The PDK used here is ASAP7 with modified .lib files: the timing, capacitance and power values were changed, while the .lef, .gds and wire RC files are unchanged. All results below are for the modified .lib, and differ from what the original PDK gives.

`src/rtl/adder_arbiter.sv`:
```
// ----------------------------------------------------------------------------
// adder_arbiter
//   Shares one signed_adder between two requesters with round-robin
//   arbitration and valid/ready handshakes. The granted operands go through
//   the adder and the result/overflow are registered. They are then held on
//   a single response port until the consumer accepts them. A saturating
//   counter tracks accepted responses that carried an overflow.
//
// Ports
//   clk          : single clock, all state updates on the rising edge
//   rst_n        : synchronous reset, active-low
//   req0_valid   : requester 0 has operands
//   req0_ready   : requester 0 operands accepted this cycle (combinational)
//   req0_a/b     : requester 0 operands, SIZE bits
//   req1_valid   : requester 1 has operands
//   req1_ready   : requester 1 operands accepted this cycle (combinational)
//   req1_a/b     : requester 1 operands, SIZE bits
//   rsp_valid    : response held valid
//   rsp_ready    : consumer accepts the response
//   rsp_id       : requester that owns the response
//   rsp_result   : registered adder result, SIZE+1 bits
//   rsp_overflow : registered adder overflow
//   ovf_count    : saturating count of accepted responses with overflow set
//
// signed_adder (same file)
//   Unsigned-extended sum with the carry in bit SIZE. Overflow is the
//   carry-out OR the two's-complement signed overflow.
// ----------------------------------------------------------------------------

module signed_adder #(
    parameter int unsigned SIZE = 8
) (
    input  logic [SIZE-1:0] a,
    input  logic [SIZE-1:0] b,
    output logic [SIZE:0]   result,
    output logic            overflow
);

    logic [SIZE:0] sum_s;

    // Zero-extended add; carry lands in bit SIZE.
    always_comb begin
        sum_s    = {1'b0, a} + {1'b0, b};
        result   = sum_s;
        overflow = sum_s[SIZE]
                 | ((a[SIZE-1] == b[SIZE-1]) & (sum_s[SIZE-1] != a[SIZE-1]));
    end

endmodule

module adder_arbiter #(
    parameter int unsigned SIZE  = 8,
    parameter int unsigned OVF_W = 8
) (
    input  logic              clk,
    input  logic              rst_n,
    input  logic              req0_valid,
    output logic              req0_ready,
    input  logic [SIZE-1:0]   req0_a,
    input  logic [SIZE-1:0]   req0_b,
    input  logic              req1_valid,
    output logic              req1_ready,
    input  logic [SIZE-1:0]   req1_a,
    input  logic [SIZE-1:0]   req1_b,
    output logic              rsp_valid,
    input  logic              rsp_ready,
    output logic              rsp_id,
    output logic [SIZE:0]     rsp_result,
    output logic              rsp_overflow,
    output logic [OVF_W-1:0]  ovf_count
);

    typedef enum logic [0:0] {
        IDLE = 1'b0,
        RESP = 1'b1
    } state_t;

    localparam logic [OVF_W-1:0] OVF_MAX = {OVF_W{1'b1}};

    state_t            state_r;
    logic              last_grant_r;
    logic              can_issue_s;
    logic              grant_s;
    logic              issue_s;
    logic              rsp_done_s;
    logic [SIZE-1:0]   op_a_s;
    logic [SIZE-1:0]   op_b_s;
    logic [SIZE:0]     sum_s;
    logic              sum_ovf_s;

    // Arbitration, handshake readies and operand mux into the shared adder.
    always_comb begin
        can_issue_s = (state_r == IDLE) | ((state_r == RESP) & rsp_ready);
        rsp_done_s  = (state_r == RESP) & rsp_ready;

        if (req0_valid & req1_valid) begin
            // Tie goes to whoever was not granted last.
            grant_s = ~last_grant_r;
        end else if (req1_valid) begin
            grant_s = 1'b1;
        end else begin
            grant_s = 1'b0;
        end

        // Gated by rst_n so no handshake can complete while reset is held.
        req0_ready = rst_n & can_issue_s & ~grant_s & req0_valid;
        req1_ready = rst_n & can_issue_s &  grant_s & req1_valid;
        issue_s    = req0_ready | req1_ready;

        if (grant_s) begin
            op_a_s = req1_a;
            op_b_s = req1_b;
        end else begin
            op_a_s = req0_a;
            op_b_s = req0_b;
        end
    end

    signed_adder #(
        .SIZE (SIZE)
    ) u_adder (
        .a        (op_a_s),
        .b        (op_b_s),
        .result   (sum_s),
        .overflow (sum_ovf_s)
    );

    // Response FSM, registered response fields and overflow counter.
    always_ff @(posedge clk) begin
        if (!rst_n) begin
            state_r      <= IDLE;
            last_grant_r <= 1'b1;
            rsp_valid    <= 1'b0;
            rsp_id       <= 1'b0;
            rsp_result   <= '0;
            rsp_overflow <= 1'b0;
            ovf_count    <= '0;
        end else begin
            if (issue_s) begin
                // New grant: capture, even if the previous response is leaving this cycle.
                state_r      <= RESP;
                rsp_valid    <= 1'b1;
                rsp_id       <= grant_s;
                last_grant_r <= grant_s;
                rsp_result   <= sum_s;
                rsp_overflow <= sum_ovf_s;
            end else if (rsp_done_s) begin
                state_r   <= IDLE;
                rsp_valid <= 1'b0;
            end else begin
                state_r   <= state_r;
                rsp_valid <= rsp_valid;
            end

            if (rsp_done_s && rsp_overflow && (ovf_count != OVF_MAX)) begin
                ovf_count <= ovf_count + OVF_W'(1);
            end else begin
                ovf_count <= ovf_count;
            end
        end
    end

endmodule

```
`config.mk`:
```
export PLATFORM = asap7
export DESIGN_NAME = adder_arbiter
export DESIGN_NICKNAME = d
export VERILOG_FILES = /design/src/rtl/adder_arbiter.sv
export SDC_FILE = /design/constraint.sdc
export NUM_CORES = 1
export LEC_CHECK = 0
export BC_NLDM_LIB_FILES = /design/modified/asap7sc7p5t_AO_RVT_FF_nldm_211120.lib /design/modified/asap7sc7p5t_INVBUF_RVT_FF_nldm_220122.lib /design/modified/asap7sc7p5t_OA_RVT_FF_nldm_211120.lib /design/modified/asap7sc7p5t_SIMPLE_RVT_FF_nldm_211120.lib /design/modified/asap7sc7p5t_SEQ_RVT_FF_nldm_220123.lib
export BUFFER_PORTS_ARGS = -buffer_cell BUFx4_ASAP7_75t_R
export CORE_MARGIN = 3
export CORE_UTILIZATION = 29
export CORNER = BC
export CTS_CLUSTER_SIZE = 24
export DETAILED_ROUTE_END_ITERATION = 16
export GPL_TIMING_DRIVEN = 1
export SLEW_MARGIN = 0
export SYNTH_ARGS = -nofsm -noshare
export SYNTH_HDL_FRONTEND = slang
export SYNTH_SLANG_ARGS = --single-unit
```
`constraint.sdc`:
```
# times in ps, capacitances in fF
create_clock -name clk -period 840 [get_ports clk]
set_input_delay 126 -clock clk [delete_from_list [all_inputs] [get_ports clk]]
set_output_delay 126 -clock clk [all_outputs]
set_load 1 [all_outputs]
```
`asap7_excerpts/config.mk`:
```
# From asap7/config.mk (excerpt)
# A value set with ?= is a default, which the design's own settings replace.
export DONT_USE_CELLS          = *x1p*_ASAP7* *xp*_ASAP7*
export DONT_USE_CELLS          += SDF* ICG*
export MIN_ROUTING_LAYER       ?= M2
export MIN_CLK_ROUTING_LAYER   ?= M4
export MAX_ROUTING_LAYER       ?= M7
```
`asap7_excerpts/tech.lef`:
```
# From asap7/lef/asap7_tech_1x_201209.lef (excerpt)
LAYER M2
  TYPE ROUTING ;
  DIRECTION HORIZONTAL ;
  WIDTH 0.018 ;
  PITCH 0.045 0.036 ;
END M2
LAYER M3
  TYPE ROUTING ;
  DIRECTION VERTICAL ;
  PITCH 0.036 ;
  WIDTH 0.018 ;
END M3
LAYER M4
  TYPE ROUTING ;
  DIRECTION HORIZONTAL ;
  PITCH 0.048 ;
  WIDTH 0.024 ;
END M4
LAYER M5
  TYPE ROUTING ;
  DIRECTION VERTICAL ;
  PITCH 0.048 ;
  WIDTH 0.024 ;
END M5
LAYER M6
  TYPE ROUTING ;
  DIRECTION HORIZONTAL ;
  PITCH 0.064 ;
  WIDTH 0.032 ;
END M6
LAYER M7
  TYPE ROUTING ;
  DIRECTION VERTICAL ;
  PITCH 0.064 ;
  WIDTH 0.032 ;
  TYPE ROUTING ;
  DIRECTION VERTICAL ;
END M7
# From asap7/lef/asap7sc7p5t_28_R_1x_220121a.lef (excerpt)
SITE asap7sc7p5t
  CLASS CORE ;
  SIZE 0.054 BY 0.270 ;
END asap7sc7p5t
```
`asap7_excerpts/setRC.tcl`:
```
# From asap7/setRC.tcl (excerpt)
# Resistance in kohm and capacitance in fF, per um of wire. Final timing uses extracted values instead.
set_layer_rc -layer M2 -resistance 4.62311E-02 -capacitance 1.84542E-01
set_layer_rc -layer M3 -resistance 3.63251E-02 -capacitance 1.53955E-01
set_layer_rc -layer M4 -resistance 2.03083E-02 -capacitance 1.89434E-01
set_layer_rc -layer M5 -resistance 1.93005E-02 -capacitance 1.71593E-01
set_layer_rc -layer M6 -resistance 1.18619E-02 -capacitance 1.76146E-01
set_layer_rc -layer M7 -resistance 1.25311E-02 -capacitance 1.47030E-01
set_wire_rc -signal -resistance 3.23151E-02 -capacitance 1.73323E-01
set_wire_rc -clock -resistance 5.13971E-02 -capacitance 1.44549E-01
```
`asap7_excerpts/modified/cells.lib`:
```
/* modified .lib (not the original values) */
/* An excerpt, not the whole library; the values are the modified ones that the flow read. Cells:
   for some kinds of gate, the type with the most instances after synthesis of the first run. Some
   cells of the worst setup path after synthesis of the first run are included. Some of that path's
   arcs have their delay table, with only the index points near the path's slews and loads. Where
   several tables fit an arc's edges, the slowest sets its delay; tables that set no delay on this
   path are left out. The other tables are samples, cut to their first index points. All files have
   the units and conditions of the first. Everything else is left out. */
/* /design/modified/asap7sc7p5t_AO_RVT_FF_nldm_211120.lib (modified) */
library (asap7sc7p5t_AO_RVT_FF_nldm_211120) {
  delay_model : table_lookup;
  capacitive_load_unit (1,ff);
  leakage_power_unit : "1pW";
  time_unit : "1ps";
  voltage_unit : "1V";
  nom_voltage : 0.77;
  lu_table_template (delay_template_7x7_x1) {
    variable_1 : input_net_transition;
    variable_2 : total_output_net_capacitance;
  }
  power_lut_template (power_template_7x7_x1) {
    variable_1 : input_transition_time;
    variable_2 : total_output_net_capacitance;
  }
  cell (AO21x1_ASAP7_75t_R) {
    area : 0.08748;
    leakage_power () {
      value : 50.8494;
    }
    pin (Y) {
      direction : output;
      function : "(A1 * A2) + (B)";
      max_capacitance : 46.08;
      internal_power () {
        related_pin : "B";
        when : "(!A1 * !A2)";
        rise_power (power_template_7x7_x1) {
          index_1 ("5, 10, 20");
          index_2 ("0.72, 1.44");
          values ( \
            "0.173143, 0.181288", \
            "0.164829, 0.171532", \
            "0.159961, 0.166037" \
          );
        }
      }
    }
    pin (A1) {
      direction : input;
      capacitance : 0.669609;
    }
    pin (A2) {
      direction : input;
      capacitance : 0.684907;
    }
    pin (B) {
      direction : input;
      capacitance : 0.68522;
    }
  }
  cell (AOI221x1_ASAP7_75t_R) {
    area : 0.20412;
    pin (Y) {
      direction : output;
      function : "(!A1 * !B1 * !C) + (!A1 * !B2 * !C) + (!A2 * !B1 * !C) + (!A2 * !B2 * !C)";
      max_capacitance : 46.08;
      timing () {
        related_pin : "B1";
        timing_sense : negative_unate;
        timing_type : combinational;
        when : "(A1 * !A2 * B2 * !C)";
        cell_fall (delay_template_7x7_x1) {
          index_1 ("10, 20");
          index_2 ("1.44, 2.88");
          values ( \
            "22.3744, 31.3965", \
            "26.8412, 35.8057" \
          );
        }
      }
    }
    pin (A1) {
      direction : input;
      capacitance : 1.05372;
    }
    pin (A2) {
      direction : input;
      capacitance : 1.00409;
    }
    pin (B1) {
      direction : input;
      capacitance : 1.0563;
    }
    pin (B2) {
      direction : input;
      capacitance : 1.01217;
    }
    pin (C) {
      direction : input;
      capacitance : 1.02961;
    }
  }
}
/* /design/modified/asap7sc7p5t_INVBUF_RVT_FF_nldm_220122.lib (modified) */
library (asap7sc7p5t_INVBUF_RVT_FF_nldm_211120) {
  lu_table_template (delay_template_7x7_x1) {
    variable_1 : input_net_transition;
    variable_2 : total_output_net_capacitance;
  }
  cell (BUFx2_ASAP7_75t_R) {
    area : 0.0729;
    leakage_power () {
      value : 55.6663;
    }
    pin (Y) {
      direction : output;
      function : "A";
      max_capacitance : 92.16;
    }
    pin (A) {
      direction : input;
      capacitance : 0.438552;
    }
  }
  cell (BUFx6f_ASAP7_75t_R) {
    area : 0.1458;
    pin (Y) {
      direction : output;
      function : "A";
      max_capacitance : 184.32;
      timing () {
        related_pin : "A";
        timing_sense : positive_unate;
        timing_type : combinational;
        cell_fall (delay_template_7x7_x1) {
          index_1 ("10, 20, 40");
          index_2 ("5.76, 11.52, 23.04");
          values ( \
            "17.5314, 20.7616, 26.4386", \
            "21.1591, 24.3301, 30.0039", \
            "26.4303, 29.7484, 35.5446" \
          );
        }
      }
    }
    pin (A) {
      direction : input;
      capacitance : 1.0132;
    }
  }
  cell (INVx1_ASAP7_75t_R) {
    area : 0.04374;
    leakage_power () {
      value : 29.6807;
    }
    pin (Y) {
      direction : output;
      function : "!A";
      max_capacitance : 46.08;
    }
    pin (A) {
      direction : input;
      capacitance : 0.615344;
    }
  }
  cell (INVx4_ASAP7_75t_R) {
    area : 0.08748;
    pin (Y) {
      direction : output;
      function : "!A";
      max_capacitance : 184.32;
      timing () {
        related_pin : "A";
        timing_sense : negative_unate;
        timing_type : combinational;
        cell_fall (delay_template_7x7_x1) {
          index_1 ("5, 10");
          index_2 ("2.88, 5.76, 11.52");
          values ( \
            "5.43722, 7.50953, 11.5063", \
            "6.75114, 9.31844, 13.4356" \
          );
        }
      }
    }
    pin (A) {
      direction : input;
      capacitance : 2.33397;
    }
  }
}
/* /design/modified/asap7sc7p5t_OA_RVT_FF_nldm_211120.lib (modified) */
library (asap7sc7p5t_OA_RVT_FF_nldm_211120) {
  lu_table_template (delay_template_7x7_x1) {
    variable_1 : input_net_transition;
    variable_2 : total_output_net_capacitance;
  }
  power_lut_template (power_template_7x7_x1) {
    variable_1 : input_transition_time;
    variable_2 : total_output_net_capacitance;
  }
  cell (OA211x2_ASAP7_75t_R) {
    area : 0.11664;
    leakage_power () {
      value : 67.0207;
    }
    pin (Y) {
      direction : output;
      function : "(A1 * B * C) + (A2 * B * C)";
      max_capacitance : 92.16;
      internal_power () {
        related_pin : "C";
        when : "(!A1 * A2 * B)";
        rise_power (power_template_7x7_x1) {
          index_1 ("5, 10");
          index_2 ("1.44, 2.88");
          values ( \
            "0.253965, 0.260604", \
            "0.251609, 0.258024" \
          );
        }
      }
    }
    pin (A1) {
      direction : input;
      capacitance : 0.579048;
    }
    pin (A2) {
      direction : input;
      capacitance : 0.610348;
    }
    pin (B) {
      direction : input;
      capacitance : 0.467608;
    }
    pin (C) {
      direction : input;
      capacitance : 0.478569;
    }
  }
  cell (OA21x2_ASAP7_75t_R) {
    area : 0.10206;
    pin (Y) {
      direction : output;
      function : "(A1 * B) + (A2 * B)";
      max_capacitance : 92.16;
      timing () {
        related_pin : "A2";
        timing_sense : positive_unate;
        timing_type : combinational;
        cell_fall (delay_template_7x7_x1) {
          index_1 ("5, 10, 20, 40");
          index_2 ("1.44, 2.88, 5.76");
          values ( \
            "19.0866, 21.8947, 26.5543", \
            "20.6653, 23.4157, 28.0712", \
            "24.0552, 26.819, 31.4638", \
            "29.3555, 32.2344, 36.9917" \
          );
        }
      }
    }
    pin (A1) {
      direction : input;
      capacitance : 0.661642;
    }
    pin (A2) {
      direction : input;
      capacitance : 0.693884;
    }
    pin (B) {
      direction : input;
      capacitance : 0.680863;
    }
  }
}
/* /design/modified/asap7sc7p5t_SIMPLE_RVT_FF_nldm_211120.lib (modified) */
library (asap7sc7p5t_SIMPLE_RVT_FF_nldm_250407) {
  lu_table_template (delay_template_7x7) {
    variable_1 : input_net_transition;
    variable_2 : total_output_net_capacitance;
  }
  cell (AND2x2_ASAP7_75t_R) {
    area : 0.08748;
    pin (Y) {
      direction : output;
      function : "(A * B)";
      max_capacitance : 92.16;
      timing () {
        related_pin : "B";
        timing_sense : positive_unate;
        timing_type : combinational;
        cell_fall (delay_template_7x7) {
          index_1 ("10, 20");
          index_2 ("1.44, 2.88, 5.76");
          values ( \
            "16.9729, 19.4182, 23.5863", \
            "20.4589, 22.8875, 27.0739" \
          );
        }
      }
    }
    pin (A) {
      direction : input;
      capacitance : 0.41849;
    }
    pin (B) {
      direction : input;
      capacitance : 0.426988;
    }
  }
  cell (AND3x1_ASAP7_75t_R) {
    area : 0.08748;
    cell_leakage_power : 70.2857;
    leakage_power () {
      value : 70.2857;
    }
    pin (Y) {
      direction : output;
      function : "(A * B * C)";
      max_capacitance : 46.08;
    }
    pin (A) {
      direction : input;
      capacitance : 0.483458;
    }
    pin (B) {
      direction : input;
      capacitance : 0.453211;
    }
    pin (C) {
      direction : input;
      capacitance : 0.477609;
    }
  }
  cell (MAJx2_ASAP7_75t_R) {
    area : 0.13122;
    cell_leakage_power : 104.583;
    leakage_power () {
      value : 104.583;
    }
    pin (Y) {
      direction : output;
      function : "(A * B) + (A * C) + (B * C)";
      max_capacitance : 92.16;
      timing () {
        related_pin : "C";
        timing_sense : positive_unate;
        timing_type : combinational;
        when : "(!A * B)";
        cell_fall (delay_template_7x7) {
          index_1 ("40, 80");
          index_2 ("1.44, 2.88");
          values ( \
            "36.4682, 39.9589", \
            "44.0737, 47.7604" \
          );
        }
      }
    }
    pin (A) {
      direction : input;
      capacitance : 0.712896;
    }
    pin (B) {
      direction : input;
      capacitance : 1.35076;
    }
    pin (C) {
      direction : input;
      capacitance : 1.16322;
    }
  }
  cell (NAND2x1_ASAP7_75t_R) {
    area : 0.08748;
    cell_leakage_power : 40.8928;
    leakage_power () {
      value : 40.8928;
    }
    pin (Y) {
      direction : output;
      function : "(!A) + (!B)";
      max_capacitance : 46.08;
      timing () {
        related_pin : "A";
        timing_sense : negative_unate;
        timing_type : combinational;
        cell_rise (delay_template_7x7) {
          index_1 ("5, 10, 20");
          index_2 ("0.72, 1.44, 2.88");
          values ( \
            "12.0977, 15.2212, 21.2929", \
            "14.6546, 17.7968, 23.9098", \
            "19.1791, 22.9178, 29.2718" \
          );
        }
      }
    }
    pin (A) {
      direction : input;
      capacitance : 0.917133;
    }
    pin (B) {
      direction : input;
      capacitance : 0.918467;
    }
  }
  cell (NOR2x1_ASAP7_75t_R) {
    area : 0.08748;
    cell_leakage_power : 40.3682;
    leakage_power () {
      value : 40.3682;
    }
    pin (Y) {
      direction : output;
      function : "(!A * !B)";
      max_capacitance : 46.08;
      timing () {
        related_pin : "A";
        timing_sense : negative_unate;
        timing_type : combinational;
        cell_rise (delay_template_7x7) {
          index_1 ("5, 10, 20");
          index_2 ("0.72, 1.44");
          values ( \
            "7.68816, 9.82867", \
            "9.06912, 11.278", \
            "10.8482, 13.4818" \
          );
        }
      }
    }
    pin (A) {
      direction : input;
      capacitance : 0.91513;
    }
    pin (B) {
      direction : input;
      capacitance : 0.92752;
    }
  }
  cell (OR4x1_ASAP7_75t_R) {
    area : 0.10206;
    cell_leakage_power : 53.2663;
    leakage_power () {
      value : 53.2663;
    }
    pin (Y) {
      direction : output;
      function : "(A) + (B) + (C) + (D)";
      max_capacitance : 46.08;
      timing () {
        related_pin : "A";
        timing_sense : positive_unate;
        timing_type : combinational;
        cell_fall (delay_template_7x7) {
          index_1 ("5, 10");
          index_2 ("0.72, 1.44, 2.88");
          values ( \
            "28.6437, 32.4386, 38.6549", \
            "30.0288, 33.8288, 40.0311" \
          );
        }
      }
    }
    pin (A) {
      direction : input;
      capacitance : 0.716054;
    }
    pin (B) {
      direction : input;
      capacitance : 0.668873;
    }
    pin (C) {
      direction : input;
      capacitance : 0.667444;
    }
    pin (D) {
      direction : input;
      capacitance : 0.687183;
    }
  }
  cell (XNOR2x2_ASAP7_75t_R) {
    area : 0.16038;
    cell_leakage_power : 149.734;
    leakage_power () {
      value : 149.734;
    }
    pin (Y) {
      direction : output;
      function : "(A * B) + (!A * !B)";
      max_capacitance : 92.16;
      timing () {
        related_pin : "A";
        timing_sense : non_unate;
        timing_type : combinational;
        cell_rise (delay_template_7x7) {
          index_1 ("5, 10");
          index_2 ("1.44, 2.88, 5.76");
          values ( \
            "20.1132, 22.3126, 26.2613", \
            "21.234, 23.4386, 27.3833" \
          );
        }
      }
    }
    pin (A) {
      direction : input;
      capacitance : 0.833325;
    }
    pin (B) {
      direction : input;
      capacitance : 0.781042;
    }
  }
}
/* /design/modified/asap7sc7p5t_SEQ_RVT_FF_nldm_220123.lib (modified) */
library (asap7sc7p5t_SEQ_RVT_FF_nldm_220123) {
  lu_table_template (delay_template_7x7) {
    variable_1 : input_net_transition;
    variable_2 : total_output_net_capacitance;
  }
  power_lut_template (passive_power_template_7x1) {
    variable_1 : input_transition_time;
  }
  cell (DFFHQNx1_ASAP7_75t_R) {
    area : 0.2916;
    leakage_power () {
      value : 100.968;
    }
    pin (QN) {
      direction : output;
      function : "IQN";
      max_capacitance : 46.08;
      timing () {
        related_pin : "CLK";
        timing_sense : non_unate;
        timing_type : rising_edge;
        cell_rise (delay_template_7x7) {
          index_1 ("5, 10, 20");
          index_2 ("0.72, 1.44");
          values ( \
            "49.6197, 54.5167", \
            "51.9319, 56.7704", \
            "55.7008, 60.6007" \
          );
        }
      }
    }
    pin (CLK) {
      direction : input;
      capacitance : 0.391508;
      internal_power () {
        when : "(!D * !QN)";
        fall_power (passive_power_template_7x1) {
          index_1 ("5, 10, 20");
          values ( \
            "1.10951, 1.10055, 1.09258" \
          );
        }
      }
    }
    pin (D) {
      direction : input;
      capacitance : 0.466012;
    }
    ff (IQN,IQNN) {
      clocked_on : "CLK";
      next_state : "!D";
    }
  }
}
```
# results with the modified .lib
After elaboration in Yosys (flattened, before gate mapping)
Index checks and enable logic that the tools add are counted.

Register bits after elaboration: 21. Output and inout port bits: 22. Word-level logic and storage cells: 34.

Add/sub/neg operators: 2. Eq/ne operators: 3. Mux-type cells: 6. Bitwise logic cells: 14. Reduce and logical (&&, ||, !) cells: 3.

Operators with widths (count): 2-to-1 mux 8 bit (2); adder 8 x 8 -> 9 bit (1); adder 8 x 1 -> 8 bit, second input constant (1); AND 1 bit (8); inequality test 8 bit, second input constant (1); 2-to-1 mux 1 bit (4); NOT 1 bit (3); bitwise OR 1 bit (3); logical AND 1 bit (2); nonzero test 2 bit (1); equality test 1 bit (1); inequality test 1 bit (1).

Logic depth before layout (Yosys ltp)
Gate-level depths: netlist of the first run.

Depth in word-level cells: 7. Mapped depth: 14. Mapped depth without buffers: 12.

Modules after synthesis
Synthesis of the first run repeated with hierarchy kept, for this count alone.

Cells, all modules: 201. Area total of the unflattened synthesis: 23.736 sq um.

By module, submodules not included: adder_arbiter (instances 1, cells each 150, area an instance 17.350 sq um, seq. area each 6.124 sq um); signed_adder (instances 1, cells each 51, area an instance 6.386 sq um, seq. area each 0.000 sq um).

Worst setup path after synthesis of the first run
No wires, ideal clock.

Path kind: input port to flip-flop. Start: input port req0_valid. End: register rsp_result[6]. Library setup time: 16.5 ps. Arrival time: 464.6 ps. Data required time: 823.5 ps. Path slack: 358.9 ps. Cell stages on the path: 14. Path buffers: 2. Cell sequence: INVx4 -> BUFx12f -> OA21x2 -> BUFx6f -> AND2x2 -> AOI21x1 -> FAx1 -> MAJx2 -> OA211x2 -> AOI21x1 -> AOI221x1 -> MAJx2 -> OA21x2 -> OR4x1.

Word-level cells in the longest chain between the ends: 6.

RTL lines: from (decl) (RTL line 57) `input logic req0_valid,`; parallel branches: the longest is 6 deep, another holds adder 8 x 8 -> 9 bit; to (signal assigned) (RTL line 145) `rsp_result <= sum_s;`; to (decl) (RTL line 68) `output logic [SIZE:0] rsp_result,`.

Several ways; the timed one is not identified. A chain may end at the register's enable or synchronous reset.

Worst setup path after layout of the first run
Same ends and word-level chain as after synthesis.

Use of the excerpt's cells after synthesis of the first run
Cells by type: INVx1 (count 23, total area 1.006 sq um); DFFHQNx1 (count 21, total area 6.124 sq um); OA211x2 (count 17, total area 1.983 sq um); AO21x1 (count 17, total area 1.487 sq um); AND3x1 (count 16, total area 1.400 sq um); AND2x2 (count 14, total area 1.225 sq um); OA21x2 (count 13, total area 1.327 sq um); NOR2x1 (count 10, total area 0.875 sq um); XNOR2x2 (count 9, total area 1.443 sq um); NAND2x1 (count 8, total area 0.700 sq um); BUFx2 (count 6, total area 0.437 sq um); MAJx2 (count 5, total area 0.656 sq um); OR4x1 (count 5, total area 0.510 sq um); AOI221x1 (count 1, total area 0.204 sq um); BUFx6f (count 1, total area 0.146 sq um); INVx4 (count 1, total area 0.087 sq um); types not in the excerpt (16) (count 42, total area 5.570 sq um); all cells (count 209, total area 25.180 sq um).

Cell delays on the worst setup path before layout of the first run
No wires, ideal clock.

Path kind: input port to flip-flop. Input arrival: 126.0 ps.

Arc by arc: INVx4 (pins A->Y, edges rise->fall, slew at the input 0.0 ps, fanout 3, load capacitance 3.74 fF, cell delay 4.6 ps); BUFx12f (pins A->Y, edges fall->fall, slew at the input 5.9 ps, fanout 10, load capacitance 6.49 fF, cell delay 14.9 ps); OA21x2 (pins A2->Y, edges fall->fall, slew at the input 8.0 ps, fanout 4, load capacitance 2.37 fF, cell delay 21.8 ps); BUFx6f (pins A->Y, edges fall->fall, slew at the input 11.9 ps, fanout 10, load capacitance 6.34 fF, cell delay 18.6 ps); AND2x2 (pins B->Y, edges fall->fall, slew at the input 10.4 ps, fanout 1, load capacitance 1.34 fF, cell delay 16.9 ps); AOI21x1 (pins B->Y, edges fall->rise, slew at the input 7.7 ps, fanout 1, load capacitance 2.42 fF, cell delay 19.5 ps); FAx1 (pins B->CON, edges rise->fall, slew at the input 31.6 ps, fanout 3, load capacitance 3.16 fF, cell delay 40.3 ps); MAJx2 (pins C->Y, edges fall->fall, slew at the input 55.5 ps, fanout 1, load capacitance 0.46 fF, cell delay 37.0 ps); OA211x2 (pins B->Y, edges fall->fall, slew at the input 9.5 ps, fanout 1, load capacitance 1.34 fF, cell delay 30.3 ps); AOI21x1 (pins B->Y, edges fall->rise, slew at the input 12.4 ps, fanout 1, load capacitance 1.04 fF, cell delay 16.0 ps); AOI221x1 (pins B1->Y, edges rise->fall, slew at the input 19.8 ps, fanout 2, load capacitance 1.93 fF, cell delay 29.8 ps); MAJx2 (pins C->Y, edges fall->fall, slew at the input 44.2 ps, fanout 3, load capacitance 2.48 fF, cell delay 39.8 ps); OA21x2 (pins A2->Y, edges fall->fall, slew at the input 15.7 ps, fanout 1, load capacitance 0.71 fF, cell delay 21.2 ps); OR4x1 (pins A->Y, edges fall->fall, slew at the input 7.2 ps, fanout 1, load capacitance 0.46 fF, cell delay 27.9 ps).

Arrival time: 464.6 ps. Data required time: 823.5 ps. Path slack: 358.9 ps.

# results with the modified .lib
==> metrics.md, run 1 <==
| Metric | Value |
|---|---|
| Mapped Area | 25.18 um2 |
| CTS sink cnt | 21 |
| Synth area leaders | DFFHQNx1 (24%), OA211x2 (7.9%), AO21x1 (5.9%) |
| Compound-cell area share of the yosys netlist | 29.65% |
| Async SR Flop Fraction | 0% |
| Sequential-to-total area share from yosys stat | 24.32% |
| Simple-gate portion of the synthesized area | 23.05% |
| Hold buffer count at CTS | 0 |
| CTS Root Buffer Type | BUFx2 |
| CP Capture Type | flop |
| Post-CTS Setup Inserts | 0 |
| Final Hold Vio Count | 0 |
| First-pass iteration count of the detailed router | 5 |
| Area Growth Syn to Fin | 27.85% |
| Pin count of the biggest net entering global routing | 24 |
| Fin crit period | 497.6 ps |
| Flop and latch count out of synthesis | 21 |
| CTS buffer count | 3 |
| Post-DR vias/cell | 6.058 |
| Post-synthesis adder-cell area fraction | 3.416% |
| Leakage power | 0.01584 uW |
| Commonest cells in the netlist | INVx1 (23), DFFHQNx1 (21), AO21x1 (17), OA211x2 (17), AND3x1 (16) |
| Port Buffer Count | 58 |
| XOR/XNOR Fraction of Synth Area | 10.83% |
| Yosys top cell by area | DFFHQNx1 |
| Slew HR | 51.77% |
| Final Skew | 2.435 ps |
| DRC | 0 |
| Synth top area share | 24.32% |
| Initial DRC count | 37 |
| HPWL Detailed | 547.3 um |
| Grt ovf | 0 |
| H-tree depth | 1 |
| Initial Util | 30.43% |
| I/O pin cnt | 59 |
| Die Y | 15.32 um |
| Clk Latency, worst-skew pair | 38 ps |
| RSZ-0062 raised after global routing | false |
| Worst-margin pin slew | 154.3 ps |
| Run status | finished clean |
| Syn Inst Count | 209 |
| Setup TNS | 0 ps |
| Ratio of cells with drive above 1 in the final layout | 53.46% |
| Max-cap viol count | 0 |
| First-pass GRT wire length | 964 um |
| Syn_nets | 247 |
| Gpl congestion | 0.5041 |
| DIE WIDTH | 15.32 um |
| CORE AREA | 82.76 um2 |
| Row count | 33 |
| Fin crit share | 59.24% |
| Die area | 234.6 um2 |
| CP arrival | 536 ps |
| Tot GR Track Use | 3.228% |
| Final wirelength | 636 um |
| CTS tree | done |
| Dominant synthesized flop cell | DFFHQNx1 |
| Yosys warnings | 1 |
| Mean Syn Cell Area | 0.1205 um2 |
| Post_cts resized | 0 |
| Largest family of logic cells by synthesized area | compound AO/OA/AOI/OAI gates |
| Nets | 299 |
| Slew Limit Fails | 0 |
| N_diodes | 0 |
| Crit Path Category | in -> reg |
| Vias in the first global route | 1905 |
| Crit-path max FO | 23 |
| CP Launch Type | input port |
| Worst-path clk slew | 26 ps |
| Worst Path Required | 878 ps |
| Worst VDD drop | 0.0008907 V |
| F_max | 2.010 GHz |
| Cell variety after synth | 32 |
| Power Density | 4763 nW/um2 |
| End-of-flow core utilization | 38.90% |
| HP Class | reg -> reg |
| Post-route ant nets | 0 |
| # setup viols final | 0 |
| Clk buf depth | 2 |
| Mean routed wirelength per cell | 1.951 um |
| Most frequent cell after synthesis | INVx1 |
| Via count | 1975 |
-- layer usage --
metal  wire [um]  up-vias  track usage [%]  part of all wire [%]
M1             -      824                -                     -
M2           231     1004            6.440                    36
M5            52        0            1.826                   8.2
M4           120       29            3.035                    19
M6             0        0                0                     0
M7             0        -                0                     0
M3           232      118            4.892                    36
-- placed cells by master (no fill, tap or decap), types with 4 or more instances in the layout --
master	instances
OA211x2	17
OR4x1	5
NOR2x1	10
AND2x2	14
BUFx4	58
AOI21x1	5
AND3x1	16
XNOR2x2	9
OAI21x1	4
DFFHQNx1	21
OR2x2	5
AO21x1	17
OA21x2	13
INVx1	23
NAND2x1	8
XOR2x2	8
MAJx2	5
-- flip-flops by register name, indices dropped and copies added, names as in the netlist --
signal	flops
last_grant_r	1
ovf_count	8
rsp_id	1
rsp_overflow	1
rsp_result	9
state_r	1
-- metrics by stage --
step                      instance area (um2)  hold WS (ps)  setup slack [ps]  total power (uW)  cells
after CTS                               32.19         66.70             343.9             154.6    326
after global placement                  31.92         66.00             295.8             136.4    322
after detailed placement                31.92         65.08             288.4             136.4    322
after global routing                    32.19         68.59             325.2             157.7    326
final                                   32.19         65.80             342.4             153.3    326
after floorplan                         25.18         62.43             358.9             114.0    209
-- power breakdown --
group | leakage [uW] | total, uW | internal, uW | switching, uW
Sequential | 0.00227 | 65.7 | 63.9 | 1.89
Combinational | 0.0135 | 67.8 | 47.3 | 20.5
Clock | 0.000113 | 19.8 | 9.96 | 9.80
-- cell families after synthesis --
family          count (synthesis)
fa+ha+maj                       6
simple gates                   63
buf+inv                        35
flops                          21
compound gates                 67
xor+xnor                       17
-- layout make-up --
type / instances / area (um2)
multi-input combinational: 153 / 16.85
clock buffer: 3 / 0.2187
timing repair buffer: 58 / 5.919
sequential: 21 / 6.124
tap: 66 / 1.925
inverter: 24 / 1.094
clock inverter: 1 / 0.05832
fill: 427 / 50.56
-- worst paths after layout --
| check | endpoint | from | slack, ps | depth (start not counted) |
|---|---|---|---|---|
| worst min register to register | rsp_id$_SDFFE_PN0P_ | rsp_id$_SDFFE_PN0P_ | 66 | 2 |
| worst max-delay path | rsp_result[6]$_SDFFE_PN0P_ | req0_valid | 342 | 12 |
| worst min-delay path | rsp_id$_SDFFE_PN0P_ | rsp_id$_SDFFE_PN0P_ | 66 | 2 |
| worst max register to register | rsp_result[6]$_SDFFE_PN0P_ | last_grant_r$_SDFFE_PN1P_ | 354 | 10 |
-- critical path, stage by stage --
cell,delay (ps)
BUFx4,22
INVx4,15
OAI21x1,54
AOI21x1,44
FAx1,49
MAJx2,39
OA211x2,31
AOI21x1,17
AOI221x1,39
MAJx2,43
OA21x2,23
OR4x1,29
Note: power is estimated with default switching activity, not from simulation.
==> inputs of run 2 (changes only) <==
==> constraint.sdc (replaced) <==
# times in ps, capacitances in fF
create_clock -name clk -period 430 [get_ports clk]
set_input_delay 64.5 -clock clk [delete_from_list [all_inputs] [get_ports clk]]
set_output_delay 64.5 -clock clk [all_outputs]
set_load 1 [all_outputs]
# results with the modified .lib
==> metrics.md, run 2 (synthesized netlist as in run 1, its figures left out) <==
| Metric | Value |
|---|---|
| Run status | finished clean |
| # setup viols final | 0 (unchanged) |
| Via count | 2004 (+1.5%) |
| Grt ovf | 0 (unchanged) |
| Nets | 304 (+1.7%) |
| Initial DRC count | 36 (-2.7%) |
| CP Capture Type | flop |
| Final wirelength | 638 um (+0.31%) |
| CTS sink cnt | 21 (unchanged) |
| M3 WL | 253 um (+9.1%) |
| Post-DR vias/cell | 6.054 (about the same) |
| CP max stage delay | 78 ps (+25 ps) |
| Worst-path clk slew | 27 ps (about the same) |
| Leakage power | 0.01606 uW (+1.4%) |
| Max reg flops | 9 (unchanged) |
| DP Area | 32.35 um2 (+1.4%) |
| Final Skew | 2.530 ps (+0.09528 ps) |
| Initial Util | 30.43% (unchanged) |
| CP Cell Sequence | OA21x2 -> AND2x2 -> AOI21x1 -> FAx1 -> MAJx2 -> OA211x2 -> AOI21x1 -> AOI221x1 -> MAJx2 -> OA21x2 -> OR4x1 |
| Port Buffer Count | 58 (unchanged) |
| Die Y | 15.32 um (unchanged) |
| Cell area after layout | 32.63 um2 (+1.4%) |
| # fillers | 440 (+3.0%) |
| Fin crit share | 91.32% |
| I/O pin cnt | 59 (unchanged) |
| Gpl congestion | 0.4909 (-2.6%) |
| Final Hold Vio Count | 0 (unchanged) |
| CTS Root Buffer Type | BUFx2 |
| Most frequent cells in the layout | BUFx4 (58), INVx1 (23), DFFHQNx1 (21) |
| First-pass iteration count of the detailed router | 4 (-1) |
| DIE WIDTH | 15.32 um (unchanged) |
| Crit Path Category | reg -> reg |
| Worst-margin pin slew | 95.04 ps (-59.30 ps) |
| Row count | 33 (unchanged) |
| Fin crit period | 392.7 ps |
| Biggest register | rsp_result |
| Clk Latency, worst-skew pair | 38 ps (about the same) |
| Setup TNS | 0 ps (unchanged) |
| Slew Limit Fails | 0 (unchanged) |
| Hold buffer count at CTS | 0 (unchanged) |
| H-tree depth | 1 (unchanged) |
| HPWL Detailed | 553.8 um (+1.2%) |
| Multi-input logic area | 16.85 um2 (unchanged) |
| CP Launch Type | flop |
| CORE AREA | 82.76 um2 (unchanged) |
| Crit-path max FO | 8 (-65%) |
| Critical path's slowest cell | DFFHQNx1 |
| N_diodes | 0 (unchanged) |
| Slew HR | 70.30% (+19 points) |
| CTS buffer count | 3 (unchanged) |
| Buf+Inv Stages, Crit Path | 0 (-2) |
| Post-CTS Setup Inserts | 0 (unchanged) |
| Pin count of the biggest net entering global routing | 23 (-4.2%) |
| CP arrival | 432 ps (-104 ps) |
| Biggest regs | rsp_result: 9 flops, ovf_count: 8 flops |
| Tot GR Track Use | 3.245% (+0.017 points) |
| M2 WL | 223 um (-3.5%) |
| Top delay family on crit path | compound AO/OA/AOI/OAI gates |
| Area occupied by registers | 6.124 um2 (unchanged) |
| Area Growth Syn to Fin | 29.59% |
| F_max | 2.547 GHz |
| CTS tree | done |
| Mean routed wirelength per cell | 1.927 um (-1.2%) |
| Die area | 234.6 um2 (unchanged) |
| Post-route ant nets | 0 (unchanged) |
| Most common cell after layout, fill and taps aside | BUFx4 |
| DRC | 0 (unchanged) |
| RSZ-0062 raised after global routing | false |
| Clk buf depth | 2 (unchanged) |
| M4 routed WL | 120 um (unchanged) |
| HP Class | in -> reg |
| Post_cts resized | 0 (unchanged) |
| Max-cap viol count | 0 (unchanged) |
| Vias in the first global route | 1910 (+0.26%) |
| Worst VDD drop | 0.001623 V (+82%) |
| First-pass GRT wire length | 966 um (+0.21%) |
| Power Density | 9290 nW/um2 (+95%) |
| Worst Path Required | 469 ps (-409 ps) |
| Ratio of cells with drive above 1 in the final layout | 54.34% (+0.88 points) |
==> run 2: final timing paths <==
path | startpoint | end | slack, ps | cells past startpoint
hold / removal | rst_n | ovf_count[0]$_SDFFE_PN0P_ | 53 | 2
setup reg to reg | last_grant_r$_SDFFE_PN1P_ | rsp_result[6]$_SDFFE_PN0P_ | 37 | 11
setup / recovery | last_grant_r$_SDFFE_PN1P_ | rsp_result[6]$_SDFFE_PN0P_ | 37 | 11
hold reg to reg | ovf_count[7]$_SDFFE_PN0P_ | ovf_count[7]$_SDFFE_PN0P_ | 66 | 2
==> run 2: per-stage QoR <==
step	hold slack, ps	total power, uW	util [%]	worst slack (ps)	instances
global route	50.48	311.7	39.43	24.46	331
CTS	50.83	305.4	39.43	36.86	331
finish	52.93	303.1	39.43	37.32	331
floorplan	62.43	222.7	-	5.276	209
global placement	64.71	269.8	39.09	20.29	327
detailed placement	65.01	269.8	39.09	12.84	327
==> run 2: area by class of cell <==
cell class / count / share of cell area (%)
Clock buffer: 3 / 0.6702
Tap cell: 66 / 5.898
Multi-Input combinational cell: 153 / 51.65
Sequential cell: 21 / 18.77
Inverter: 24 / 3.351
Clock inverter: 1 / 0.1787
Timing Repair Buffer: 63 / 19.48
==> run 2: layer usage <==
metal	global-route usage, %	part of all wire (%)	up-vias
M7	0	0	-
M6	0	0	0
M5	1.465	6.3	0
M4	3.222	19	27
M3	5.406	40	99
M2	6.076	35	1044
M1	-	-	834
==> run 2: report_power, final <==
group,internal [uW],switching (uW),total [uW]
clock network,19.5,19.4,38.9
registers,125,3.09,128
logic,95.4,41.0,136
total,240,63.5,303
==> inputs of run 3 (changes only) <==
--- a/config.mk
+++ b/config.mk
@@ -16,4 +16,6 @@
 export SLEW_MARGIN = 0
 export SYNTH_ARGS = -nofsm -noshare
 export SYNTH_HDL_FRONTEND = slang
+export SYNTH_HIERARCHICAL = 1
+export SYNTH_MINIMUM_KEEP_SIZE = 0
 export SYNTH_SLANG_ARGS = --single-unit
# results with the modified .lib
==> metrics.md, run 3 <==
| Metric | Value |
|---|---|
| First-pass iteration count of the detailed router | 2 (-2) |
| H-tree depth | 1 (unchanged) |
| Placement Setup Slack | 28.81 ps (+15.97 ps) |
| CP Capture Type | flop |
| M4 routed WL | 89 um (-26%) |
| Clk buf depth | 2 (unchanged) |
| Pin count of the biggest net entering global routing | 21 (-8.7%) |
| Most common cell after layout, fill and taps aside | BUFx4 |
| Post_cts resized | 0 (unchanged) |
| CP arrival | 394 ps (-38 ps) |
| CTS tree | done |
| Final worst setup slack | 64.51 ps (+27.19 ps) |
| Post-DR vias/cell | 5.523 (-8.8%) |
| Initial Util | 30.46% (+0.037 points) |
| Vias in the first global route | 1772 (-7.2%) |
| CP max stage delay | 72 ps (-6 ps) |
| Flop and latch count out of synthesis | 21 (unchanged) |
| Most frequent cells in the layout | BUFx4 (58), INVx1 (30), AO21x1 (24) |
| N_diodes | 0 (unchanged) |
| Mapped Area | 23.74 um2 (-5.7%) |
| Slew HR | 75.79% (+5.5 points) |
| Initial DRC count | 20 (-44%) |
| Synth top area share | 25.80% (+1.5 points) |
| CP Cell Sequence | OAI21x1 -> BUFx3 -> AO21x1 -> XOR2x2 -> AND3x1 -> AO211x2 -> AO22x2 -> OR2x2 -> OA211x2 |
| WHS Path Cells | 2 (unchanged) |
| Max reg flops | 9 (unchanged) |
| HP Class | in -> reg |
| Worst-path clk slew | 26 ps (about the same) |
| Via count | 1773 (-12%) |
| Run status | finished clean |
| M2 WL | 209 um (-6.3%) |
| Hold buffer count at CTS | 0 (unchanged) |
| HPWL Detailed | 514.4 um (-7.1%) |
| Final Hold Vio Count | 0 (unchanged) |
| Mean Syn Cell Area | 0.1181 um2 (-2.0%) |
| Gpl congestion | 0.5094 (+3.8%) |
| Die area | 226.4 um2 (-3.5%) |
| Yosys warnings | 33 (+32) |
| Critical path's slowest cell | DFFHQNx1 |
| Yosys top cell by area | DFFHQNx1 |
| M3 WL | 233 um (-7.9%) |
| Crit-path max FO | 12 (+4) |
| Die Y | 15.05 um (-1.8%) |
| Sequential-to-total area share from yosys stat | 25.80% (+1.5 points) |
| Fin crit share | 85.00% (-6.3 points) |
| Post-CTS Setup Inserts | 0 (unchanged) |
| Area Growth Syn to Fin | 31.33% |
| Grt ovf | 0 (unchanged) |
| Max-cap viol count | 0 (unchanged) |
| Power Density | 9703 nW/um2 (+4.4%) |
| Biggest register | rsp_result |
| DRC | 0 (unchanged) |
| Cell variety after synth | 37 (+16%) |
| Mean routed wirelength per cell | 1.807 um (-6.3%) |
| Leakage power | 0.01533 uW (-4.6%) |
| Port Buffer Count | 58 (unchanged) |
| Fin crit period | 365.5 ps (-27.19 ps) |
| Synth area leaders | DFFHQNx1 (26%), AO21x1 (8.8%), OA211x2 (8.4%) |
| First-pass GRT wire length | 885 um (-8.4%) |
| Syn_nets | 239 (-3.2%) |
| Top Metal Used | M5 |
| Slew Limit Fails | 0 (unchanged) |
| Worst Path Required | 458 ps (-11 ps) |
| Worst-margin pin slew | 77.47 ps (-17.57 ps) |
| Syn Inst Count | 201 (-3.8%) |
| Crit Path Category | reg -> reg |
| F_max | 2.736 GHz (+7.4%) |
| Clk Latency, worst-skew pair | 38 ps (about the same) |
| Reg2Reg Setup Slack | 65 ps (+27 ps) |
| CTS Root Buffer Type | BUFx2 |
| Most frequent cell after synthesis | INVx1 |
| Tot Pwr | 302.5 uW (-0.22%) |
| Worst VDD drop | 0.001687 V (+3.9%) |
| Nets | 296 (-2.6%) |
| DIE WIDTH | 15.05 um (-1.8%) |
| Final Skew | 2.529 ps (-0.0006400 ps) |
| Commonest cells in the netlist | INVx1 (30), AO21x1 (24), AND2x2 (22), DFFHQNx1 (21), OA211x2 (17) |
| Biggest regs | rsp_result: 9 flops, ovf_count: 8 flops |
| R2R depth | 9 (-2) |
| Tot GR Track Use | 3.041% (-0.20 points) |
| CORE AREA | 77.92 um2 (-5.8%) |
| Setup TNS | 0 ps (unchanged) |
| CTS sink cnt | 21 (unchanged) |
| I/O pin cnt | 59 (unchanged) |
| Dominant synthesized flop cell | DFFHQNx1 |
| Final wirelength | 580 um (-9.1%) |
| Async SR Flop Fraction | 0% (unchanged) |
| CP Launch Type | flop |
| Ratio of cells with drive above 1 in the final layout | 56.81% (+2.5 points) |
| # setup viols final | 0 (unchanged) |
| RSZ-0062 raised after global routing | false |
| Row count | 32 (-3.0%) |
| CTS buffer count | 3 (unchanged) |
| Post-route ant nets | 0 (unchanged) |
==> run 3: changes by cell type in the layout (fill, tap and decap cells not counted), moves of 3 or more <==
| cell | delta |
|---|---|
| OA21x2 | -9 |
| AND2x2 | +8 |
| AO21x1 | +7 |
| XNOR2x2 | -5 |
| MAJx2 | -3 |
| OR4x1 | -4 |
| NOR3x1 | -3 |
| NAND2x1 | -4 |
| OR2x2 | +9 |
| AND3x1 | -12 |
| INVx1 | +7 |
==> run 3: layout make-up <==
cell class,count,area [um2]
fill,410,46.74
multi-input combinational,141,15.40
timing repair buffer,61,6.182
sequential,21,6.124
tap,64,1.866
inverter,30,1.312
clock buffer,4,0.2916
==> run 3: cells by family (layout without fill, tap and decap cells) <==
kind of cell / count (synthesis) / count (layout) / synth area share [%]
XOR/XNOR: 12 / 12 / 8.108
flip-flops: 21 / 21 / 25.80
AO/OA/AOI/OAI: 65 / 65 / 31.51
AND/OR/NAND/NOR: 61 / 61 / 23.28
buffers and inverters: 39 / 95 / 9.337
adder cells (fa/ha/maj): 3 / 3 / 1.966
==> run 3: power by group <==
| group | internal, uW | leakage (uW) | total [uW] | switching, uW |
|---|---|---|---|---|
| logic | 95.4 | 0.0129 | 136 | 40.5 |
| clock network | 23.9 | 0.000111 | 42.8 | 18.9 |
| registers | 121 | 0.00227 | 124 | 2.54 |
==> run 3: critical path, delay by kind of cell, from the launching register on <==
| family | cells | cell delay [ps] |
|---|---|---|
| buffers and inverters | 1 | 33 |
| AO/OA/AOI/OAI | 5 | 169 |
| flip-flops | 1 | 72 |
| AND/OR/NAND/NOR | 2 | 47 |
| XOR/XNOR | 1 | 31 |
==> run 3: worst paths after layout <==
kind	from	end
setup / recovery	last_grant_r$_SDFFE_PN1P_	rsp_overflow$_SDFFE_PN0P_
hold / removal	rst_n	ovf_count[6]$_SDFFE_PN0P_
setup reg to reg	last_grant_r$_SDFFE_PN1P_	rsp_overflow$_SDFFE_PN0P_
hold reg to reg	ovf_count[7]$_SDFFE_PN0P_	ovf_count[7]$_SDFFE_PN0P_
==> run 3: routing by layer <==
layer  GRT usage (%)  up-vias
M7                 0        -
M4             2.621       31
M6                 0        0
M5             1.489        0
M1                 -      789
M3             5.259       79
M2             5.720      874
==> run 3: per-stage QoR <==
stage	util, %	hold slack, ps	std cells	instance area [um2]
floorplan	-	56.94	201	23.74
global placement	39.63	59.54	317	30.88
detailed placement	39.63	59.78	317	30.88
CTS	40.01	50.49	321	31.17
global route	40.01	50.96	321	31.17
finish	40.01	51.45	321	31.17
